===== src/rtl/axis_to_rs232_pkg.sv =====
// Shared definitions for the RS232 transmit path: FSM state encoding,
// frame constants and the baud divider sizing helpers.
package axis_to_rs232_pkg;

    // Line-state encoding shared by the transmit FSM.
    typedef enum logic [1:0] {
        ST_IDLE  = 2'd0,
        ST_START = 2'd1,
        ST_DATA  = 2'd2,
        ST_STOP  = 2'd3
    } tx_state_e;

    localparam int         DATA_BITS      = 8;
    // Synchroniser reset value: both stages read "remote not ready".
    localparam logic [1:0] CTS_SYNC_RESET = 2'b11;

    // Clocks per bit, rounded to the nearest integer.
    function automatic int calc_baud_count(input real clock_freq, input real baud_rate);
        return $rtoi((clock_freq / baud_rate) + 0.5);
    endfunction

    // Width of the baud down-counter; never less than one bit.
    function automatic int calc_baud_width(input int count);
        return (count < 2) ? 1 : $clog2(count);
    endfunction

endpackage


===== src/rtl/axis_to_rs232_if.sv =====
// AXI-stream byte channel feeding the RS232 transmitter.
interface axis_to_rs232_if;
    logic [7:0] idata;
    logic       ivalid;
    logic       iready;

    modport master (output idata, output ivalid, input  iready);
    modport slave  (input  idata, input  ivalid, output iready);
endinterface


===== src/rtl/axis_to_rs232_baud_divider.sv =====
// Bit-time down-counter. restart reloads the counter synchronously; tick
// pulses for one clock when the counter underflows, then it reloads, so
// ticks are exactly COUNT clocks apart.
module axis_to_rs232_baud_divider
    import axis_to_rs232_pkg::*;
#(
    parameter int COUNT = 16
) (
    input  logic clock,
    input  logic resetn,
    input  logic restart,
    output logic tick
);

    localparam int               WIDTH  = calc_baud_width(COUNT);
    localparam logic [WIDTH-1:0] RELOAD = WIDTH'(COUNT - 1);
    localparam logic [WIDTH-1:0] ZERO   = {WIDTH{1'b0}};
    localparam logic [WIDTH-1:0] ONE    = WIDTH'(1);

    if (COUNT < 2) begin : g_bad_count
        $error("axis_to_rs232_baud_divider: COUNT must be at least 2");
    end

    logic [WIDTH-1:0] cnt_q;
    logic [WIDTH-1:0] cnt_d;

    assign tick = (cnt_q == ZERO) && !restart;

    // Next count: reload on restart or underflow, otherwise count down.
    always_comb begin
        cnt_d = cnt_q;
        if (restart) begin
            cnt_d = RELOAD;
        end else if (cnt_q == ZERO) begin
            cnt_d = RELOAD;
        end else begin
            cnt_d = cnt_q - ONE;
        end
    end

    // Counter register.
    always_ff @(posedge clock or negedge resetn) begin
        if (!resetn) begin
            cnt_q <= RELOAD;
        end else begin
            cnt_q <= cnt_d;
        end
    end

endmodule


===== src/rtl/axis_to_rs232.sv =====
// RS232 transmitter: one-byte holding register in front of an 8N1/8N2
// serialiser, gated by CTSn flow control sampled only at frame start.
module axis_to_rs232
    import axis_to_rs232_pkg::*;
#(
    parameter real CLOCK_FREQ = 133000000.0,
    parameter real BAUD_RATE  = 115200.0,
    parameter int  STOP_BITS  = 1
) (
    input  logic             clock,
    input  logic             resetn,
    axis_to_rs232_if.slave   s_axis,
    output logic             txd_pin,
    input  logic             ctsn_pin,
    output logic             busy
);

    localparam int         BAUD_COUNT    = calc_baud_count(CLOCK_FREQ, BAUD_RATE);
    localparam logic [2:0] LAST_DATA_BIT = 3'(DATA_BITS - 1);
    localparam logic [2:0] LAST_STOP_BIT = 3'(STOP_BITS - 1);

    if ((STOP_BITS != 1) && (STOP_BITS != 2)) begin : g_bad_stop_bits
        $error("axis_to_rs232: STOP_BITS must be 1 or 2");
    end
    if (BAUD_COUNT < 2) begin : g_bad_baud
        $error("axis_to_rs232: CLOCK_FREQ/BAUD_RATE must be at least 2");
    end

    tx_state_e  state_q,     state_d;
    logic [7:0] hold_q,      hold_d;
    logic       hold_full_q, hold_full_d;
    logic       iready_q,    iready_d;
    logic [7:0] shift_q,     shift_d;
    logic [2:0] bit_cnt_q,   bit_cnt_d;
    logic       txd_q,       txd_d;
    logic       busy_q,      busy_d;
    logic [1:0] cts_sync_q,  cts_sync_d;

    logic accept_s;
    logic load_s;
    logic cts_ok_s;
    logic baud_restart_s;
    logic baud_tick_s;

    assign accept_s       = s_axis.ivalid && iready_q;
    assign cts_ok_s       = !cts_sync_q[1];
    // The divider sits at a full bit time while idle so a start bit always
    // lasts exactly one bit period from the edge it begins on.
    assign baud_restart_s = (state_q == ST_IDLE);

    axis_to_rs232_baud_divider #(
        .COUNT (BAUD_COUNT)
    ) u_baud (
        .clock   (clock),
        .resetn  (resetn),
        .restart (baud_restart_s),
        .tick    (baud_tick_s)
    );

    // Two-stage synchroniser for the asynchronous CTSn pin.
    always_comb begin
        cts_sync_d = {cts_sync_q[0], ctsn_pin};
    end

    // Frame sequencing, shift register and bit counter; load_s marks the
    // edge where the held byte moves into the shifter.
    always_comb begin
        state_d   = state_q;
        shift_d   = shift_q;
        bit_cnt_d = bit_cnt_q;
        load_s    = 1'b0;
        case (state_q)
            ST_IDLE: begin
                if (hold_full_q && cts_ok_s) begin
                    state_d = ST_START;
                    shift_d = hold_q;
                    load_s  = 1'b1;
                end else begin
                    state_d = ST_IDLE;
                end
            end
            ST_START: begin
                if (baud_tick_s) begin
                    state_d   = ST_DATA;
                    bit_cnt_d = 3'd0;
                end else begin
                    state_d = ST_START;
                end
            end
            ST_DATA: begin
                if (baud_tick_s) begin
                    if (bit_cnt_q == LAST_DATA_BIT) begin
                        state_d   = ST_STOP;
                        bit_cnt_d = 3'd0;
                    end else begin
                        shift_d   = {1'b0, shift_q[7:1]};
                        bit_cnt_d = bit_cnt_q + 3'd1;
                    end
                end else begin
                    state_d = ST_DATA;
                end
            end
            ST_STOP: begin
                if (baud_tick_s) begin
                    if (bit_cnt_q == LAST_STOP_BIT) begin
                        // Chain straight into the next frame when possible.
                        if (hold_full_q && cts_ok_s) begin
                            state_d = ST_START;
                            shift_d = hold_q;
                            load_s  = 1'b1;
                        end else begin
                            state_d = ST_IDLE;
                        end
                    end else begin
                        bit_cnt_d = bit_cnt_q + 3'd1;
                    end
                end else begin
                    state_d = ST_STOP;
                end
            end
            default: begin
                state_d   = ST_IDLE;
                bit_cnt_d = 3'd0;
            end
        endcase
    end

    // Holding register: emptied by a load, filled by an accepted beat.
    // Both cannot coincide because iready is low while the register is full.
    always_comb begin
        hold_d      = hold_q;
        hold_full_d = hold_full_q;
        if (load_s) begin
            hold_full_d = 1'b0;
        end else if (accept_s) begin
            hold_full_d = 1'b1;
            hold_d      = s_axis.idata;
        end else begin
            hold_full_d = hold_full_q;
        end
        iready_d = !hold_full_d;
        busy_d   = hold_full_d || (state_d != ST_IDLE);
    end

    // Line level for the coming cycle, registered so txd_pin is glitch-free.
    always_comb begin
        txd_d = 1'b1;
        case (state_d)
            ST_IDLE:  txd_d = 1'b1;
            ST_START: txd_d = 1'b0;
            ST_DATA:  txd_d = shift_d[0];
            ST_STOP:  txd_d = 1'b1;
            default:  txd_d = 1'b1;
        endcase
    end

    // State and datapath registers; reset abandons any frame in flight.
    always_ff @(posedge clock or negedge resetn) begin
        if (!resetn) begin
            state_q     <= ST_IDLE;
            hold_q      <= 8'h00;
            hold_full_q <= 1'b0;
            iready_q    <= 1'b0;
            shift_q     <= 8'h00;
            bit_cnt_q   <= 3'd0;
            txd_q       <= 1'b1;
            busy_q      <= 1'b0;
            cts_sync_q  <= CTS_SYNC_RESET;
        end else begin
            state_q     <= state_d;
            hold_q      <= hold_d;
            hold_full_q <= hold_full_d;
            iready_q    <= iready_d;
            shift_q     <= shift_d;
            bit_cnt_q   <= bit_cnt_d;
            txd_q       <= txd_d;
            busy_q      <= busy_d;
            cts_sync_q  <= cts_sync_d;
        end
    end

    assign s_axis.iready = iready_q;
    assign txd_pin       = txd_q;
    assign busy          = busy_q;

endmodule

===== src/flat_wrapper.sv =====
// flat-port wrapper written by rule: the top's interface ports become plain ports
module axis_to_rs232_flat import axis_to_rs232_pkg::*;
#(
    parameter real CLOCK_FREQ = 133000000.0,
    parameter real BAUD_RATE  = 115200.0,
    parameter int  STOP_BITS  = 1
)
  (clock, resetn, txd_pin, ctsn_pin, busy, s_axis_idata, s_axis_ivalid, s_axis_iready);
  axis_to_rs232_if s_axis_i ();
  input  logic clock;
  input  logic resetn;
  output logic txd_pin;
  input  logic ctsn_pin;
  output logic busy;
  input wire logic [$bits(s_axis_i.idata)-1:0] s_axis_idata;
  input wire logic [$bits(s_axis_i.ivalid)-1:0] s_axis_ivalid;
  output wire logic [$bits(s_axis_i.iready)-1:0] s_axis_iready;
  assign s_axis_i.idata = s_axis_idata;
  assign s_axis_i.ivalid = s_axis_ivalid;
  assign s_axis_iready = s_axis_i.iready;
  axis_to_rs232 #(.CLOCK_FREQ(CLOCK_FREQ), .BAUD_RATE(BAUD_RATE), .STOP_BITS(STOP_BITS)) u_core (.clock(clock), .resetn(resetn), .s_axis(s_axis_i), .txd_pin(txd_pin), .ctsn_pin(ctsn_pin), .busy(busy));
endmodule

===== config.mk =====
export PLATFORM = asap7
export DESIGN_NAME = axis_to_rs232_flat
export DESIGN_NICKNAME = d
export VERILOG_FILES = /design/src/rtl/axis_to_rs232_pkg.sv /design/src/rtl/axis_to_rs232_if.sv /design/src/rtl/axis_to_rs232_baud_divider.sv /design/src/rtl/axis_to_rs232.sv /design/src/flat_wrapper.sv
export SDC_FILE = /design/constraint.sdc
export NUM_CORES = 1
export LEC_CHECK = 0
export BUFFER_PORTS_ARGS = -buffer_cell BUFx2_ASAP7_75t_R
export CORE_UTILIZATION = 55
export CORNER = TC
export CTS_BUF_LIST = BUFx8_ASAP7_75t_R
export CTS_CLUSTER_SIZE = 25
export DETAILED_ROUTE_END_ITERATION = 10
export PLACE_DENSITY = 0.75
export SYNTH_ARGS = -nofsm -noshare
export SYNTH_HDL_FRONTEND = slang
export SYNTH_HIERARCHICAL = 1
export SYNTH_MINIMUM_KEEP_SIZE = 0
export SYNTH_SLANG_ARGS = --single-unit

===== constraint.sdc =====
# times in ps, capacitances in fF
create_clock -name clock -period 500 [get_ports clock]
set_clock_uncertainty 10 [all_clocks]
set_input_delay 75 -clock clock [delete_from_list [all_inputs] [get_ports clock]]
set_output_delay 75 -clock clock [all_outputs]
set_load 3 [all_outputs]

== After elaboration in Yosys (flattened, before gate mapping) ==
Cells that the tools add are included.
Storage, ports and cells
  bits in read-only memories: 0
  logic and storage cells: 73
  input port bits: 12
  RAM bits: 0
  output and inout port bits: 3
  register bits after elaboration: 38
  latch bits: 0
  memories: 0
Operators by class
  reduce and logical (&&, ||, !) cells: 18
  div/mod/pow operators: 0
  multiplexer cells: 28
  shift operators: 0
  order comparisons: 0
  bitwise logic cells: 1
  equal/unequal tests: 13
  add/subtract/negate cells: 2
  multipliers: 0
Operators by type and width (count)
  two-way mux 8 bit: 5
  one-hot mux 8 bit (3 select lines): 1
  two-way mux 11 bit: 2
  two-way mux 3 bit: 5
  logical NOT 11 bit: 1
  subtractor 11 x 1 -> 11 bit, second input constant: 1
  two-way mux 2 bit: 5
  AND reduction 5 bit: 2
  one-hot mux 3 bit (3 select lines): 1
  equality test 2 bit, second input constant: 4
  inequality test 2 x 1 -> 1 bit, second input constant: 4
  one-hot mux 2 bit (4 select lines): 1
  two-way mux 1 bit: 6
  nonzero test 3 bit: 2
  equality test 2 x 1 -> 1 bit, second input constant: 2
  logical NOT 2 bit: 2
  inequality test 2 bit, second input constant: 2
  adder 3 x 1 -> 3 bit, second input constant: 1
  equality test 3 bit, second input constant: 1
  logical AND 1 bit: 3
  logical NOT 1 bit: 3
  logical NOT 3 bit: 1
  one-hot mux 1 bit (3 select lines): 1
  one-hot mux 1 bit (2 select lines): 1
  other kinds (5): 5

== Longest topological paths before layout ==
Gate-level depths: netlist of run 1.
  depth in word-level cells: 9
  depth in mapped cells: 13
  mapped depth without buffers: 10

== By module ==
The synthesis of run 1 kept the hierarchy.
By module, submodules not included
  axis_to_rs232: times used 1, cells each 138, area each 20.485 sq um, seq. area each 10.235 sq um
  axis_to_rs232_baud_divider: times used 1, cells each 58, area each 9.185 sq um, seq. area each 4.170 sq um

== Worst setup path after synthesis of run 1 ==
Ideal clock, no wire load.
  kind: reg2reg
  from: register u_core.u_baud.cnt_q[0]
  to: register u_core.shift_q[7]
  data arrival time: 376.2 ps
  data required time: 468.5 ps
  setup time: 21.5 ps
  path slack: 92.3 ps
  stages on the path, launching flop included: 12
  buffers on the path: 3
  cells stage by stage: DFFASRHQNx1 -> AND4x2 -> BUFx6f -> AND2x2 -> AND3x1 -> BUFx6f -> AND4x2 -> OAI21x1 -> AO32x1 -> BUFx6f -> OAI22x1 -> AO32x2
On the way
  cells in the longest elaborated chain, start to end: 4
RTL lines
  start, declared: line axis_to_rs232_baud_divider.sv:24  | logic [WIDTH-1:0] cnt_q;
  start signal, assigned: line axis_to_rs232_baud_divider.sv:46  | cnt_q <= cnt_d;
  logical NOT 11 bit (*): line axis_to_rs232_baud_divider.sv:27  | assign tick = (cnt_q == ZERO) && !restart;
  logical AND 1 bit (*): line axis_to_rs232_baud_divider.sv:27
  via u_core.baud_tick_s: line axis_to_rs232.sv:43  | logic baud_tick_s;
  inequality test 2 x 1 -> 1 bit (no line)
  AND reduction 5 bit (no line) (*)
  end signal, assigned: line axis_to_rs232.sv:174  | shift_q <= shift_d;
  end, declared: line axis_to_rs232.sv:33  | logic [7:0] shift_q, shift_d;
The timed path passes the listed nets; every way through them passes the cells marked *.
A chain may end at the register's enable or synchronous reset.

== Final worst setup path of run 1 ==
Ends and elaborated chain as after synthesis.

==> results of run 1 <==
[flip-flops by register name, summed over array words and instances (netlist names)]
name / cells
u_core/shift_q: 8
u_core/u_baud/cnt_q: 11
u_core/hold_full_q: 1
u_core/hold_q: 8
u_core/s_axis.iready: 1
u_core/txd_pin: 1
u_core/cts_sync_q: 2
u_core/busy: 1
u_core/bit_cnt_q: 3
u_core/state_q: 2
[final timing paths]
check	start	to	cells after the start
setup reg to reg	u_core/u_baud/cnt_q[0]	u_core/shift_q[7]	8
max in group asynchronous	resetn	u_core/txd_pin	1
hold reg to reg	u_core/cts_sync_q[0]	u_core/cts_sync_q[1]	1
min in group asynchronous	resetn	u_core/u_baud/cnt_q[3]	1
setup / recovery	u_core/u_baud/cnt_q[0]	u_core/shift_q[7]	8
hold / removal	ctsn_pin	u_core/cts_sync_q[0]	1
[per-layer routing]
metal | global-route usage (%) | wire, µm | share of wire, % | up-vias
M1 | - | - | - | 710
M2 | 16.85 | 184 | 42 | 1044
M3 | 11.34 | 207 | 47 | 77
M4 | 2.016 | 33 | 7.5 | 13
M5 | 2.252 | 13 | 3.0 | 0
M6 | 0 | 0 | 0 | 0
M7 | 0 | 0 | 0 | -
[layout make-up]
cell class,count,area (µm²),area share (%)
Clock buffer,6,1.050,3.110
Clock inverter,2,0.1021,0.3024
Inverter,31,1.429,4.233
Multi-Input combinational cell,114,12.39,36.72
Sequential cell,38,14.41,42.68
Tap cell,52,1.516,4.492
Tie cell,38,1.662,4.924
Timing Repair Buffer,16,1.196,3.542
[stage by stage]
step | utilization, % | worst slack (ps) | total power [mW]
after detailed placement | 63.70 | 68.28 | 0.1080
after global placement | 63.70 | 75.63 | 0.1078
final | 65.95 | 65.86 | 0.1778
after CTS | 65.95 | 68.00 | 0.1790
after global routing | 65.95 | 55.17 | 0.1830
after floorplan | - | 92.30 | 0.1031
[cell usage after synthesis (3+ instances only)]
cell type                 n  area [µm²]
NOR2x1_ASAP7_75t_R        5      0.4374
OR4x1_ASAP7_75t_R         3      0.3062
XOR2x2_ASAP7_75t_R        3      0.4811
OAI22x1_ASAP7_75t_R       9       1.312
AND3x1_ASAP7_75t_R        9      0.7873
NAND2x1_ASAP7_75t_R      14       1.225
AOI21x1_ASAP7_75t_R       5      0.5832
AO21x1_ASAP7_75t_R       13       1.137
AND2x2_ASAP7_75t_R        7      0.6124
OR3x1_ASAP7_75t_R         4      0.3499
OA21x2_ASAP7_75t_R       13       1.327
INVx1_ASAP7_75t_R        28       1.225
AND4x1_ASAP7_75t_R        3      0.3062
BUFx6f_ASAP7_75t_R        6      0.8748
OAI21x1_ASAP7_75t_R       6      0.6998
DFFASRHQNx1_ASAP7_75t_R  38       14.41
[power by group through the flow]
| stage | Sequential [mW] | Combinational (mW) | Clock, mW |
|---|---|---|---|
| floorplan | 0.0868 | 0.0163 | 0 |
| global placement | 0.0878 | 0.0201 | 0 |
| detailed placement | 0.0877 | 0.0203 | 0 |
| CTS | 0.0861 | 0.0204 | 0.0726 |
| global route | 0.0864 | 0.0217 | 0.0749 |
| finish | 0.0860 | 0.0205 | 0.0713 |
[logic make-up after synthesis]
group,Yosys count
simple gates,55
flops,38
xor+xnor,4
compound gates,55
other cells,2
buf+inv,42
[worst reg2reg max path, stage by stage, from the launching register on]
cell and delay (ps):
DFFASRHQNx1_ASAP7_75t_R 78, AND4x2_ASAP7_75t_R 63, AND2x2_ASAP7_75t_R 30, AND3x1_ASAP7_75t_R 48, AND4x2_ASAP7_75t_R 53, OAI21x1_ASAP7_75t_R 14
AO32x1_ASAP7_75t_R 45, OAI22x1_ASAP7_75t_R 36, AO32x2_ASAP7_75t_R 40
[cells in the final DEF (no fill, tap or decap), types with 3 or more instances in the layout]
master / synthesis / final
DFFASRHQNx1_ASAP7_75t_R: 38 / 38
TIEHIx1_ASAP7_75t_R: 2 / 38
INVx1_ASAP7_75t_R: 28 / 29
BUFx2_ASAP7_75t_R: 1 / 14
NAND2x1_ASAP7_75t_R: 14 / 14
AO21x1_ASAP7_75t_R: 13 / 13
OA21x2_ASAP7_75t_R: 13 / 13
AND3x1_ASAP7_75t_R: 9 / 9
OAI22x1_ASAP7_75t_R: 9 / 9
AND2x2_ASAP7_75t_R: 7 / 7
BUFx8_ASAP7_75t_R: 0 / 6
OAI21x1_ASAP7_75t_R: 6 / 6
NOR2x1_ASAP7_75t_R: 5 / 5
AOI21x1_ASAP7_75t_R: 5 / 5
OR3x1_ASAP7_75t_R: 4 / 4
INVx2_ASAP7_75t_R: 2 / 3
OR4x1_ASAP7_75t_R: 3 / 3
AND4x1_ASAP7_75t_R: 3 / 3
XOR2x2_ASAP7_75t_R: 3 / 3
==> run_results.csv, run 1 <==
group,metric,value,unit
final_layout,design_area,33.75,µm²
min_path,hold_path_class,"in -> reg",
worst_setup_path,crit_chain,"AND4x2 -> AND2x2 -> AND3x1 -> AND4x2 -> OAI21x1 -> AO32x1 -> OAI22x1 -> AO32x2",
worst_setup_path,worstSetupPathType,"reg -> reg",
routing,drt_first_pass_iters,3,
pwr,seq_power_share,48.4,%
clock_tree,worstSkewPairLatency,47,ps
final_layout,fill_cells,274,
routing,routed-via-count,1844,
sta,achievable-frequency,2.303,GHz
pwr,clkPwrFrac,40.1,%
final_layout,finalNetCount,256,
floorplan,rows,26,
sta,grt_setup_unrepaired,"no",
pwr,netSwitchingFraction,25.72,%
clock_tree,h-tree-depth,2,
place,detailed_place.area,32.60,µm²
place,placement.io_buffers,14,
global_route,groute.usage.overall,6.562,%
sta,finalMaxSlewViolations,0,
clock_tree,clock_pin_slew_of_the_registers_on_the_worst_case_setup_and_hold_paths,15,ps
floorplan,die_area,87.31,µm²
place,detailedPlacementHpwl,308,µm
synth,area_share_of_fa_ha_maj_cells_after_synthesis,0,%
clock_tree,tritoncts,"built",
floorplan,io-pin-count,15,
floorplan,initial_core_util,57.98,%
worst_setup_path,cp.buffers_inverters,0,
worst_setup_path,critical_path.endpoint_type,"flip-flop",
final_layout,final_cell_count_without_fillers,297,
worst_setup_path,worst_setup_start_kind,"flip-flop",
routing,remaining_drc_errors,0,
worst_setup_path,critical_path.max_fanout,9,
clock_tree,post_cts_resize_count,0,
worst_setup_path,rrSetupSlack,66,ps
synth,synth_ff_type,"DFFASRHQNx1_ASAP7_75t_R",
routing,first_iter_violations,36,
global_route,grt_start_max_net_pins,39,
floorplan,die_x,9.344,µm
sta,period_minus_ws_final,434.1,ps
worst_setup_path,cp_slowest_cell,"DFFASRHQNx1_ASAP7_75t_R",
synth,cell_area_after_technology_mapping,29.67,µm²
outcome,outcome,"finished, final reports clean",
synth,synthesis.instances,196,
worst_setup_path,timing.critical_path.slowest_cell_delay,78,ps
pwr,switchingPower,0.04574,mW
routing,route.final.wire_length,438,µm
worst_setup_path,cp_data_required_time,520,ps
sta,timing.setup.tns,0,ps
synth,ys_ff_latch,38,
routing,avgViaCountPerCell,6.209,
synth,synth_comb_area_leader,"compound AO/OA/AOI/OAI gates",
global_route,grt_first_pass_wirelength,751,µm
place,globalplace.congestion,0.5243,
sta,min_period_over_period,86.83,%
sta,tightestPinTransition,175.3,ps
synth,post_synth.cell_area_avg,0.1514,µm²
worst_setup_path,worst_path_dominant_cell_family,"simple AND/OR/NAND/NOR gates",
clock_tree,cts_inserted_buffers,5,
sta,hold_slack,18.77,ps
pwr,combPwrFrac,11.5,%
sta,final_hold_vio_count,0,
synth,yosys.cell_types.count,37,
sta,maxSlewHeadroom,45.21,%
floorplan,core_region_area,51.18,µm²
clock_tree,clockRootBuffer,"BUFx8_ASAP7_75t_R",
pwr,power_density,5269,nW/µm²
synth,synth_async_sr_flop_share,100.0,%
global_route,first_global_vias,1678,
synth,ys_warnings,34,
synth,post_synth_xor_area_fraction,2.162,%
clock_tree,max-clock-path-buffers,2,
synth,synthSimpleGateAreaFrac,17.99,%
final_layout,area_delta_synth_final,13.76,%
synth,synth.yosys.seq_area_share,48.55,%
clock_tree,cts_setup_buffers,0,
pwr,p_leak,26.17,nW
routing,drt.antenna.violating_nets,0,
place,dp_cells,289,
run,cap_violations,0,
clock_tree,sink_count,38,
final_layout,final_layout_size_suffix_gt1_share,25.31,%
pwr,p_int,0.1321,mW
final_layout,antenna_cells_inserted,0,
synth,synthesized_area_fraction_occupied_by_ao_oa_aoi_and_oai_cells,21.62,%
worst_setup_path,signal_arrival_time_at_the_worst_endpoint,454,ps
sta,report.final.setup_viol,0,
worst_setup_path,cpMostUsedCell,"AND4x2_ASAP7_75t_R",
global_route,overflow_left_after_global_routing,0,
routing,wl_per_cell,1.475,µm
floorplan,fp.dieH,9.344,µm
clock_tree,cts-hold-fix-buffers,0,
pwr,max-vdd-ir-drop,0.001517,V
Note: power is estimated with default switching activity, not from simulation.
==> run 2, diff against run 1 <==
clock period = 510 ps   (was 500 ps; I/O delays follow)
==> run 2 against run 1 <==
Net effect: via count fell by 2.0%; final cell count fell by 0.34%; non-clock buffer count is the same; critical path type unchanged; critical endpoint unchanged; largest cell class unchanged.
==> run_results.csv, run 2 (synthesized netlist as in run 1, its figures left out) <==
group,metric,value,unit
sta,final_hold_vio_count,0,
clock_tree,clock_pin_slew_of_the_registers_on_the_worst_case_setup_and_hold_paths,14,ps
outcome,outcome,"finished, final reports clean",
clock_tree,sink_count,38,
routing,routed-via-count,1808,
min_path,min_from,"ctsn_pin",
clock_tree,max-clock-path-buffers,2,
sta,min_period_over_period,85.02,%
min_path,hold_path_class,"in -> reg",
global_route,grt_first_pass_wirelength,721,µm
global_route,m2_usage,15.59,%
final_layout,final_layout_size_suffix_gt1_share,25.00,%
routing,wl_per_cell,1.449,µm
routing,drt_first_pass_iters,3,
place,globalplace.congestion,0.5272,
sta,maxSlewHeadroom,44.92,%
final_layout,largest_register,"u_core/u_baud/cnt_q",
clock_tree,cts_inserted_buffers,5,
sta,tightestPinTransition,176.2,ps
routing,routedLengthm2,176,µm
floorplan,rows,26,
global_route,first_global_vias,1667,
worst_setup_path,worst_setup_start_kind,"flip-flop",
global_route,groute.usage.overall,6.387,%
clock_tree,h-tree-depth,2,
worst_setup_path,rrSetupSlack,76,ps
final_layout,design_area,33.61,µm²
global_route,use_m3,11.70,%
clock_tree,clockRootBuffer,"BUFx8_ASAP7_75t_R",
floorplan,fp.dieH,9.344,µm
floorplan,die_area,87.31,µm²
routing,drt.antenna.violating_nets,0,
final_layout,antenna_cells_inserted,0,
place,placement.io_buffers,14,
clock_tree,cts-hold-fix-buffers,0,
place,detailedPlacementHpwl,313.8,µm
final_layout,footprint_of_the_multi_input_gates,12.39,µm²
pwr,power_density,5013,nW/µm²
final_layout,finalNetCount,256,
sta,timing.setup.tns,0,ps
final_layout,area_delta_synth_final,13.27,%
routing,avgViaCountPerCell,6.108,
global_route,overflow_left_after_global_routing,0,
place,detailed_place.area,32.60,µm²
clock_tree,cts_setup_buffers,0,
global_route,m4_usage,2.438,%
routing,remaining_drc_errors,0,
final_layout,most-common-layout-cells,"DFFASRHQNx1_ASAP7_75t_R, TIEHIx1_ASAP7_75t_R, INVx1_ASAP7_75t_R",
sta,report.final.setup_viol,0,
worst_setup_path,ff2ff_path_depth,8,
run,cap_violations,0,
final_layout,biggestRegsByFlops,"u_core/u_baud/cnt_q: 11 flops, u_core/hold_q: 8 flops, u_core/shift_q: 8 flops",
routing,m3RoutedLength,212,µm
global_route,grt_start_max_net_pins,39,
routing,routed-wl-m4,32,µm
worst_setup_path,critical_path.max_fanout,9,
pwr,max-vdd-ir-drop,0.001699,V
worst_setup_path,signal_arrival_time_at_the_worst_endpoint,453,ps
floorplan,initial_core_util,57.98,%
clock_tree,worstSkewPairLatency,47,ps
floorplan,die_x,9.344,µm
final_layout,seqCellArea,14.41,µm²
floorplan,core_region_area,51.18,µm²
floorplan,io-pin-count,15,
routing,first_iter_violations,47,
sta,period_minus_ws_final,433.6,ps
final_layout,fill_cells,299,
worst_setup_path,rr_startpoint,"u_core/u_baud/cnt_q[0]",
min_path,timing.hold.worst_path_depth,1,
final_layout,max_ffs_per_register,11,
sta,finalMaxSlewViolations,0,
sta,hold_slack,21.01,ps
place,preCtsSetupSlack,78.70,ps
sta,smallest_setup_slack_after_layout,76.42,ps
clock_tree,post_cts_resize_count,0,
min_path,holdPathEnd,"u_core/cts_sync_q[0]",
worst_setup_path,critical_path.endpoint_type,"flip-flop",
sta,achievable-frequency,2.306,GHz
sta,grt_setup_unrepaired,"no",
global_route,grt_busiest_layer,"M2",
pwr,p_leak,25.98,nW
final_layout,finalCoreUtilization,65.67,%
worst_setup_path,regToRegEndpoint,"u_core/shift_q[7]",
worst_setup_path,worstSetupPathType,"reg -> reg",
worst_setup_path,cp_data_required_time,529,ps
clock_tree,tritoncts,"built",
routing,route.final.wire_length,429,µm
==> run 2: cell count changes in the layout (fill, tap and decap cells not counted), sizes merged <==
cell	before	now
BUF	22	21
==> run 2: routing by layer <==
| layer | share of wire, % | vias to the layer above |
|---|---|---|
| M1 | - | 709 |
| M2 | 41 | 1015 |
| M3 | 49 | 74 |
| M4 | 7.5 | 10 |
| M5 | 1.9 | 0 |
| M6 | 0 | 0 |
| M7 | 0 | - |
==> run 2: how the worst max path moves through the flow <==
| stage | startpoint | to | slack (ps) | cells past startpoint |
|---|---|---|---|---|
| detailed placement | u_core/u_baud/cnt_q[0] | u_core/shift_q[7] | 79 | 8 |
| global route | u_core/u_baud/cnt_q[0] | u_core/shift_q[7] | 63 | 8 |
| CTS | u_core/u_baud/cnt_q[0] | u_core/shift_q[7] | 77 | 8 |
| global placement | u_core/u_baud/cnt_q[0] | u_core/shift_q[7] | 85 | 8 |
| floorplan | u_core/u_baud/cnt_q[0] | u_core/shift_q[7] | 102 | 11 |
| finish | u_core/u_baud/cnt_q[0] | u_core/shift_q[7] | 76 | 8 |
==> run 2: area by class of cell <==
class                   instances  share of cell area [%]
inverters                      31                   4.252
repair buffers                 16                   3.557
well taps                      52                   4.512
clock inverters                 2                  0.3905
tie cells                      38                   4.946
flip-flops and latches         38                   42.86
multi-input cells             114                   36.88
clock buffers                   5                   2.603
==> run 2: critical path: stages, from the launching register on <==
cell,delay (ps)
DFFASRHQNx1_ASAP7_75t_R,78
AND4x2_ASAP7_75t_R,62
AND2x2_ASAP7_75t_R,29
AND3x1_ASAP7_75t_R,48
AND4x2_ASAP7_75t_R,51
OAI21x1_ASAP7_75t_R,14
AO32x1_ASAP7_75t_R,45
OAI22x1_ASAP7_75t_R,37
AO32x2_ASAP7_75t_R,40
==> run 2: through the flow <==
stage	power (mW)	std cells
5_1_grt	0.1730	296
6_report	0.1685	296
2_1_floorplan	0.1010	232
3_3_place_gp	0.1058	289
3_5_place_dp	0.1063	289
4_1_cts	0.1690	296
==> run 2: power breakdown <==
| part | leakage (nW) | internal [mW] | total [mW] | switching [mW] |
|---|---|---|---|---|
| Sequential | 6.85 | 0.0783 | 0.0843 | 0.00605 |
| Clock | 1.32 | 0.0347 | 0.0638 | 0.0291 |
| Combinational | 17.8 | 0.0105 | 0.0204 | 0.00985 |
| Total | 26.0 | 0.123 | 0.168 | 0.0450 |
==> run 3, diff against run 2 <==
CELL_PAD_IN_SITES_DETAIL_PLACEMENT = 2   (was not set)
CELL_PAD_IN_SITES_GLOBAL_PLACEMENT = 2   (was not set)
CORE_UTILIZATION = 47   (was 55)
PLACE_DENSITY = not set   (was 0.75)
PLACE_DENSITY_LB_ADDON = 0.1   (was not set)
==> run 3 against run 2 <==
Net effect: setup slack lost 11 ps; critical path type unchanged; clock-buffer cell count grew 1; largest power group unchanged; non-clock buffer count is the same; critical path depth is the same; critical endpoint unchanged.
==> run_results.csv, run 3 (synthesized netlist as in run 1, its figures left out) <==
group,metric,value,unit
outcome,outcome,"finished, final reports clean",
clock_tree,clock_pin_slew_of_the_registers_on_the_worst_case_setup_and_hold_paths,17,ps
final_layout,most-common-layout-cells,"DFFASRHQNx1_ASAP7_75t_R, TIEHIx1_ASAP7_75t_R, INVx1_ASAP7_75t_R",
floorplan,initial_core_util,48.06,%
min_path,min_from,"ctsn_pin",
worst_setup_path,timing.critical_path.slowest_cell_delay,81,ps
global_route,grt_start_max_net_pins,39,
final_layout,final_layout_size_suffix_gt1_share,25.71,%
routing,first_iter_violations,32,
worst_setup_path,critical_path.endpoint_type,"flip-flop",
global_route,overflow_left_after_global_routing,0,
min_path,timing.hold.worst_path_depth,1,
clock_tree,max-clock-path-buffers,2,
final_layout,largest_register,"u_core/u_baud/cnt_q",
sta,achievable-frequency,2.247,GHz
min_path,hold_path_class,"in -> reg",
floorplan,die_area,98.90,µm²
floorplan,fp.dieH,9.945,µm
sta,tightestPinTransition,179.1,ps
sta,report.final.setup_viol,0,
floorplan,rows,29,
worst_setup_path,critical_path.max_fanout,9,
worst_setup_path,worst_setup_start_kind,"flip-flop",
min_path,holdPathEnd,"u_core/cts_sync_q[0]",
worst_setup_path,cp_data_required_time,531,ps
worst_setup_path,cp_slowest_cell,"DFFASRHQNx1_ASAP7_75t_R",
clock_tree,cts_inserted_buffers,5,
floorplan,core_region_area,61.73,µm²
worst_setup_path,ff2ff_path_depth,8,
routing,drt.antenna.violating_nets,0,
clock_tree,cts-hold-fix-buffers,0,
routing,routed-via-count,1905,
worst_setup_path,worst_path_dominant_cell_family,"simple AND/OR/NAND/NOR gates",
worst_setup_path,worstSetupPathType,"reg -> reg",
place,placement.io_buffers,14,
sta,final_hold_vio_count,0,
sta,smallest_setup_slack_after_layout,65.04,ps
routing,wl_per_cell,1.941,µm
place,detailed_place.area,32.78,µm²
worst_setup_path,regToRegEndpoint,"u_core/shift_q[7]",
floorplan,io-pin-count,15,
sta,period_minus_ws_final,445.0,ps
global_route,grt_first_pass_wirelength,968,µm
sta,timing.setup.tns,0,ps
clock_tree,h-tree-depth,2,
final_layout,fill_cells,415,
place,preCtsSetupSlack,71.34,ps
place,globalplace.congestion,0.5471,
run,cap_violations,0,
global_route,first_global_vias,1949,
place,detailedPlacementHpwl,443.2,µm
worst_setup_path,crit_chain,"AND4x2 -> AND2x2 -> AND3x1 -> AND4x2 -> OAI21x1 -> AO32x1 -> OAI22x1 -> AO32x2",
sta,hold_slack,18.84,ps
clock_tree,post_cts_resize_count,0,
pwr,p_leak,26.24,nW
final_layout,finalNetCount,256,
routing,drt_first_pass_iters,3,
final_layout,area_delta_synth_final,14.50,%
worst_setup_path,cpMostUsedCell,"AND4x2_ASAP7_75t_R",
floorplan,die_x,9.945,µm
routing,avgViaCountPerCell,6.287,
routing,route.final.wire_length,588,µm
final_layout,design_area,33.97,µm²
final_layout,biggestRegsByFlops,"u_core/u_baud/cnt_q: 11 flops, u_core/hold_q: 8 flops, u_core/shift_q: 8 flops",
global_route,groute.usage.overall,7.822,%
worst_setup_path,rr_startpoint,"u_core/u_baud/cnt_q[0]",
clock_tree,cts_setup_buffers,0,
pwr,power_density,5272,nW/µm²
final_layout,antenna_cells_inserted,0,
worst_setup_path,signal_arrival_time_at_the_worst_endpoint,466,ps
worst_setup_path,cp.buffers_inverters,0,
clock_tree,clockRootBuffer,"BUFx8_ASAP7_75t_R",
sta,grt_setup_unrepaired,"no",
sta,finalMaxSlewViolations,0,
pwr,max-vdd-ir-drop,0.001314,V
sta,maxSlewHeadroom,44.04,%
clock_tree,sink_count,38,
clock_tree,tritoncts,"built",
worst_setup_path,rrSetupSlack,65,ps
final_layout,max_ffs_per_register,11,
sta,min_period_over_period,87.25,%
routing,remaining_drc_errors,0,
clock_tree,worstSkewPairLatency,48,ps
-- run 3: cell types whose count changed in the layout (fill, tap and decap cells not counted) --
| cell | previous run | this run |
|---|---|---|
| BUFx8_ASAP7_75t_R | 5 | 6 |
| INVx1_ASAP7_75t_R | 29 | 28 |
| INVx3_ASAP7_75t_R | 0 | 2 |
| INVx4_ASAP7_75t_R | 2 | 1 |
-- run 3: through the flow --
step / utilization (%) / power, mW / cells
floorplan: - / 0.1010 / 232
global placement: 53.09 / 0.1057 / 295
detailed placement: 53.09 / 0.1068 / 295
CTS: 55.03 / 0.1798 / 303
global route: 55.03 / 0.1833 / 303
finish: 55.03 / 0.1791 / 303
-- run 3: per-layer routing --
layer  wire length (µm)  vias up  track usage, %
M4                   27       12           1.985
M7                    0        -               0
M2                  205     1105           15.33
M6                    0        0               0
M5                   11        0           1.682
M1                    -      710               -
M3                  344       78           18.51
-- run 3: where the power goes --
part | leakage [nW] | switching [mW] | total [mW] | internal (mW)
sequential | 6.85 | 0.00626 | 0.0844 | 0.0782
combinational | 17.8 | 0.0105 | 0.0210 | 0.0105
clock | 1.59 | 0.0322 | 0.0737 | 0.0415
total | 26.2 | 0.0490 | 0.179 | 0.130
-- run 3: final cells by class --
cell class,count,area [µm²],share of cell area (%)
repair buffers,16,1.196,3.519
flip-flops and latches,38,14.41,42.40
well taps,58,1.691,4.979
tie cells,38,1.662,4.893
clock buffers,6,1.050,3.090
clock inverters,2,0.1458,0.4292
inverters,31,1.429,4.206
multi-input cells,114,12.39,36.48
-- run 3: worst max-delay path by stage --
| stage | cells after the start | slack, ps | start | to |
|---|---|---|---|---|
| after detailed placement | 8 | 71 | u_core/u_baud/cnt_q[0] | u_core/shift_q[7] |
| final | 8 | 65 | u_core/u_baud/cnt_q[0] | u_core/shift_q[7] |
| after CTS | 8 | 67 | u_core/u_baud/cnt_q[0] | u_core/shift_q[7] |
| after global routing | 8 | 55 | u_core/u_baud/cnt_q[0] | u_core/shift_q[7] |
| after floorplan | 11 | 102 | u_core/u_baud/cnt_q[0] | u_core/shift_q[7] |
| after global placement | 8 | 82 | u_core/u_baud/cnt_q[0] | u_core/shift_q[7] |
